File: src/rtl/chan_pkg.sv
// Shared types, default thresholds and widths for the Gilbert-Elliott bit channel scheduler.
package chan_pkg;

  localparam int RAND_W   = 7;
  localparam int BURST_W  = 8;
  localparam int STAT_W   = 16;
  localparam int RAND_MAX = (1 << RAND_W) - 1;

  localparam int G2B_THR_DEF      = 97;
  localparam int B2G_THR_DEF      = 75;
  localparam int ERR_THR_GOOD_DEF = 21;
  localparam int ERR_THR_BAD_DEF  = 9;

  typedef enum logic [1:0] {
    ST_IDLE = 2'd0,
    ST_DRAW = 2'd1,
    ST_OUT  = 2'd2
  } fsm_e;

  typedef enum logic {
    CH_GOOD = 1'b0,
    CH_BAD  = 1'b1
  } chan_e;

  // A zero threshold always hits and an out-of-range threshold never does, for both rule forms.
  function automatic logic thr_ge(input logic [RAND_W-1:0] v, input int thr);
    if (thr == 0) return 1'b1;
    if (thr > RAND_MAX) return 1'b0;
    return int'({{(32-RAND_W){1'b0}}, v}) >= thr;
  endfunction

  function automatic logic thr_lt(input logic [RAND_W-1:0] v, input int thr);
    if (thr == 0) return 1'b1;
    if (thr > RAND_MAX) return 1'b0;
    return int'({{(32-RAND_W){1'b0}}, v}) < thr;
  endfunction

endpackage

File: src/rtl/chan_stats.sv
// Saturating symbol and error counters with a synchronous clear that overrides counting.
module chan_stats
  import chan_pkg::*;
(
  input  logic              clk_i,
  input  logic              reset_i,
  input  logic              clr_i,
  input  logic              inc_i,
  input  logic              err_i,
  output logic [STAT_W-1:0] sym_count_o,
  output logic [STAT_W-1:0] err_count_o
);

  logic [STAT_W-1:0] sym_q, err_q;

  always_ff @(posedge clk_i) begin
    if (reset_i || clr_i) begin
      sym_q <= '0;
      err_q <= '0;
    end else if (inc_i) begin
      if (!(&sym_q)) sym_q <= sym_q + STAT_W'(1);
      if (err_i && !(&err_q)) err_q <= err_q + STAT_W'(1);
    end
  end

  assign sym_count_o = sym_q;
  assign err_count_o = err_q;

endmodule

File: src/rtl/channel_scheduler.sv
// Two-state burst-error channel applied to a bit stream, drawing randomness from an external source.
// Optional statistics counters are built when CHAN_STATS_EN is defined.
module channel_scheduler
  import chan_pkg::*;
#(
  parameter int G2B_THR      = G2B_THR_DEF,
  parameter int B2G_THR      = B2G_THR_DEF,
  parameter int ERR_THR_GOOD = ERR_THR_GOOD_DEF,
  parameter int ERR_THR_BAD  = ERR_THR_BAD_DEF
) (
  input  logic               clk_i,
  input  logic               reset_i,
  input  logic               chan_en_i,
  input  logic               in_valid_i,
  output logic               in_ready_o,
  input  logic               in_bit_i,
  output logic               rand_req_o,
  input  logic               rand_valid_i,
  input  logic [RAND_W-1:0]  rand_state_i,
  input  logic [RAND_W-1:0]  rand_err_i,
  output logic               out_valid_o,
  input  logic               out_ready_i,
  output logic               out_bit_o,
  output logic               out_err_o,
  output logic               chan_state_o,
  output logic [BURST_W-1:0] burst_len_o
`ifdef CHAN_STATS_EN
  ,
  input  logic               stats_clr_i,
  output logic [STAT_W-1:0]  sym_count_o,
  output logic [STAT_W-1:0]  err_count_o
`endif
);

  fsm_e               state_q;
  chan_e              chan_q, chan_d;
  logic               bit_q;
  logic               in_ready_q, rand_req_q, out_valid_q, out_bit_q, out_err_q;
  logic [BURST_W-1:0] burst_q, burst_d;
  logic               err_d;
  logic               out_hs;

  assign out_hs = out_valid_q & out_ready_i;

  // Flip rule uses the state before this draw's transition.
  always_comb begin
    err_d = chan_en_i & ((chan_q == CH_BAD) ? thr_ge(rand_err_i, ERR_THR_BAD)
                                            : thr_lt(rand_err_i, ERR_THR_GOOD));
    chan_d = chan_q;
    if (chan_en_i) begin
      if (chan_q == CH_GOOD && thr_ge(rand_state_i, G2B_THR))     chan_d = CH_BAD;
      else if (chan_q == CH_BAD && thr_ge(rand_state_i, B2G_THR)) chan_d = CH_GOOD;
    end
    burst_d = '0;
    if (out_err_q) burst_d = (&burst_q) ? burst_q : burst_q + BURST_W'(1);
  end

  always_ff @(posedge clk_i) begin
    if (reset_i) begin
      state_q     <= ST_IDLE;
      chan_q      <= CH_GOOD;
      bit_q       <= 1'b0;
      burst_q     <= '0;
      in_ready_q  <= 1'b1;
      rand_req_q  <= 1'b0;
      out_valid_q <= 1'b0;
      out_bit_q   <= 1'b0;
      out_err_q   <= 1'b0;
    end else begin
      case (state_q)
        ST_IDLE: if (in_valid_i) begin
          bit_q      <= in_bit_i;
          in_ready_q <= 1'b0;
          rand_req_q <= 1'b1;
          state_q    <= ST_DRAW;
        end
        ST_DRAW: if (rand_valid_i) begin
          out_err_q   <= err_d;
          out_bit_q   <= bit_q ^ err_d;
          chan_q      <= chan_d;
          rand_req_q  <= 1'b0;
          out_valid_q <= 1'b1;
          state_q     <= ST_OUT;
        end
        ST_OUT: if (out_ready_i) begin
          burst_q     <= burst_d;
          out_valid_q <= 1'b0;
          in_ready_q  <= 1'b1;
          state_q     <= ST_IDLE;
        end
        default: begin
          state_q     <= ST_IDLE;
          in_ready_q  <= 1'b1;
          rand_req_q  <= 1'b0;
          out_valid_q <= 1'b0;
        end
      endcase
    end
  end

  assign in_ready_o   = in_ready_q;
  assign rand_req_o   = rand_req_q;
  assign out_valid_o  = out_valid_q;
  assign out_bit_o    = out_bit_q;
  assign out_err_o    = out_err_q;
  assign chan_state_o = chan_q;
  assign burst_len_o  = burst_q;

`ifdef CHAN_STATS_EN
  chan_stats u_stats (
    .clk_i       (clk_i),
    .reset_i     (reset_i),
    .clr_i       (stats_clr_i),
    .inc_i       (out_hs),
    .err_i       (out_err_q),
    .sym_count_o (sym_count_o),
    .err_count_o (err_count_o)
  );
`else
  logic unused_hs;
  assign unused_hs = out_hs;
`endif

endmodule

File: config.mk
export PLATFORM = ihp-sg13g2
export DESIGN_NAME = channel_scheduler
export DESIGN_NICKNAME = d
export VERILOG_FILES = /design/src/rtl/chan_pkg.sv /design/src/rtl/chan_stats.sv /design/src/rtl/channel_scheduler.sv
export SDC_FILE = /design/constraint.sdc
export NUM_CORES = 1
export LEC_CHECK = 0
export ABC_AREA = 1
export BUFFER_PORTS_ARGS = -buffer_cell sg13g2_buf_2
export CAP_MARGIN = 20
export CORE_MARGIN = 24
export CORE_UTILIZATION = 30
export CTS_CLUSTER_SIZE = 6
export DETAILED_ROUTE_END_ITERATION = 8
export MAX_ROUTING_LAYER = Metal4
export PLACE_DENSITY_LB_ADDON = 0.3
export RECOVER_POWER = 50
export SLEW_MARGIN = 20
export SYNTH_ARGS = -nofsm -noshare
export SYNTH_HDL_FRONTEND = slang
export SYNTH_SLANG_ARGS = --single-unit
File: constraint.sdc
create_clock -name clk_i -period 3.1 [get_ports clk_i]
set_clock_uncertainty 0.15 [all_clocks]
set_input_delay 0 -clock clk_i [delete_from_list [all_inputs] [get_ports clk_i]]
set_output_delay 0 -clock clk_i [all_outputs]
set_load 0.03 [all_outputs]
==> results.md <==
## Run status
- status: finished, final reports clean

## Worst setup path
- Critical Path Slowest Stage Cell: sg13g2_dlygate4sd3_1
- library cell appearing most often on the critical path: sg13g2_nand3_1
- kind of critical path: reg -> reg
- cell-by-cell trace of the critical path: inv_1 > nand3_1 > nor2b_1 > and2_1 > nand3_1 > a21oi_1 > dlygate4sd3_1
- worst stage delay on the critical path: 0.37 ns
- critical path capture point type: register
- required time reported for the critical path endpoint: 3.02 ns
- worst-path maximum fanout: 6
- data arrival time at the worst-slack endpoint: 1.42 ns
- crit path launch type: register

## Power and ir drop
- Reg power frac: 65.6%
- static power due to leakage: 0.204 uW
- Int Power: 388 uW
- worst ir drop on vdd: 0.00122 V
- fraction of power spent switching nets: 17.1%
- relative contribution of combinational cells to total power: 9.8%
- areal power density over the cells: 192 mW/mm^2
- Clk network pwr share: 24.5%
- Switch Pwr: 80.3 uW

## STA
- crit share post-route: 48.5%
- RSZ-0062 raised after global routing: no
- Hold Violations, Final: 0
- Setup Total Neg Slack: 0 ns
- slew of the pin with the lowest slew margin: 0.249 ns
- Max Freq: 665 MHz
- minimum clock period after layout: 1.50 ns
- worst slew margin relative to its limit: 90.1%
- setup-violating endpoint count in the final report: 0
- pins over their fanout limit: 0
- count of final max-slew check failures: 0
- Fin Hold WS: 0.0224 ns

## Clock tree
- H-tree levels: 2
- number of resized instances in the post-cts repair step: 0
- CTS Buffer Depth: 2
- source-to-sink clock delay at the later pin of the worst-skew pair: 0.18 ns
- total setup buffers inserted after CTS: 0
- hold buffers post-CTS: 8
- Clk Tree Root Cell: sg13g2_buf_4
- clock net sink count: 17
- Inserted Clock Buffers: 5
- TritonCTS clock tree: done
- register clock-pin slew on the reported worst setup and hold paths: 0.04 ns

## Yosys
- post-synthesis sequential area ratio: 45.9%
- area share of the leading cell type in the synthesized netlist: 45.9%
- total of flip-flops plus latches after synthesis: 17
- Synth area leaders: sg13g2_dfrbpq_1, sg13g2_nand2_1, sg13g2_a21oi_1
- count of synthesis-stage warnings from yosys: 1
- cell type with the largest total area after synthesis: sg13g2_dfrbpq_1
- area of the mapped netlist: 0.00182 mm^2
- Netlist cell types: 19
- cell count after synthesis: 138
- syn_area_per_cell: 13.2 um^2

## GRT
- vias in the first global route: 1,077
- GRT Overall Usage: 4.91%
- antenna violations before repair: 0
- first-pass GRT wire length: 6.14 mm
- maximum number of pins on one net before global-route repair: 9
- aggregate global routing overflow: 0

## Drt
- wire length after detailed routing: 3.78 mm
- average routed wire per standard cell: 18.4 um
- number of design rule violations left after detail routing: 0
- Iteration-0 DRC Markers: 52
- residual antenna-violating net count after detailed routing: 0
- average via count per standard cell: 4.85
- total via count in the routed design: 995
- Detailed Routing Iterations Pass 1: 4

## Layout
- antenna diode instance count: 0
- leading cell type in the layout, fill and taps excluded: sg13g2_nand2_1
- Final Net Count: 225
- proportion of layout cells with a drive suffix above 1: 14.6%
- Area growth, synth to finish: 34.4%
- leading cell types in the layout, fill and taps excluded: sg13g2_nand2_1, sg13g2_nor2_1, sg13g2_buf_2

## Die
- die outline height: 126 um
- Chip Width: 126 um
- Row Count: 19
- initial core utilization: 32.5%
- number of top-level pins: 35
- core region area: 0.00558 mm^2
- well-tap cell count: 0
- Die Outline Area: 0.0158 mm^2

## Worst hold path
- worst min-delay path class: in -> reg

## Placed design
- RD Place Congestion: 0.646
- Post-DP HPWL: 3.15 mm
- IO Port Bufs: 34

## Flow run
- total of max-cap violations: 0

power by group through the flow:
stage | logic [uW] | clock network, uW | registers (uW)
finish | 46.1 | 115 | 308
global route | 52.3 | 129 | 308
CTS | 47.0 | 118 | 308
detailed placement | 40.5 | 0 | 311
global placement | 40.4 | 0 | 311
floorplan | 20.1 | 0 | 314
cell usage after synthesis:
master	n
sg13g2_a21oi_1	17
sg13g2_a22oi_1	1
sg13g2_and2_1	1
sg13g2_buf_1	1
sg13g2_dfrbpq_1	17
sg13g2_inv_1	15
sg13g2_inv_2	1
sg13g2_nand2_1	26
sg13g2_nand2_2	1
sg13g2_nand2b_1	2
sg13g2_nand3_1	13
sg13g2_nand4_1	1
sg13g2_nor2_1	21
sg13g2_nor2b_1	8
sg13g2_nor2b_2	1
sg13g2_nor3_1	1
sg13g2_nor3_2	3
sg13g2_o21ai_1	7
sg13g2_tiehi	1
logic make-up after synthesis:
group | count (synthesis) | share of synthesized area [%]
compound gates | 25 | 12.6
flops | 17 | 45.9
other cells | 1 | 0.400
buf+inv | 17 | 5.29
simple gates | 78 | 35.9
final timing paths:
check / depth (start not counted) / slack (ns) / to / startpoint
hold reg to reg: 2 / 0.17 / burst_len_o[7] / burst_len_o[7]
setup reg to reg: 7 / 1.60 / chan_state_o / state_q[1]
setup / recovery: 7 / 1.60 / chan_state_o / state_q[1]
hold / removal: 5 / 0.02 / out_err_o / chan_en_i
state kept, by name, indices dropped and copies added (netlist names):
name,count
out_err_o,1
out_bit_o,1
rand_req_o,1
burst_len_o,8
state_q,2
bit_q,1
in_ready_o,1
out_valid_o,1
chan_state_o,1
per-layer routing:
layer   vias up  share of wire [%]  wire length, um  GRT usage, %
Metal5        -                  0                0             -
Metal4        0                1.3               50             0
Metal3        8                 48             1820          6.27
Metal2      409                 50             1900          8.03
Metal1      578                  -                -             -
layout make-up:
| type | count | area (um^2) |
|---|---|---|
| clock buffer | 5 | 72.6 |
| inverter | 16 | 87.1 |
| multi-input combinational | 103 | 880 |
| fill | 362 | 3140 |
| clock inverter | 3 | 16.3 |
| tie | 17 | 123 |
| timing repair buffer | 44 | 428 |
| sequential | 17 | 833 |
worst max-delay path: cells and delay by family (launching register included):
kind	cells	cell delay, ns
AOI/OAI and AO/OA	1	0.08
DFF	1	0.21
and+or+nand+nor	4	0.54
buffers and inverters	2	0.42
through the flow:
step / instances / total power, uW / setup WS [ns] / instance area, um^2 / util, %
5_1_grt: 205 / 489 / 1.46 / 2440 / 43.7
2_1_floorplan: 154 / 335 / 1.88 / 1930 / -
6_report: 205 / 469 / 1.60 / 2440 / 43.7
3_3_place_gp: 189 / 351 / 1.88 / 2250 / 40.3
4_1_cts: 205 / 473 / 1.59 / 2470 / 44.2
3_5_place_dp: 189 / 352 / 1.85 / 2250 / 40.3
Note: power is estimated with default switching activity, not from simulation.
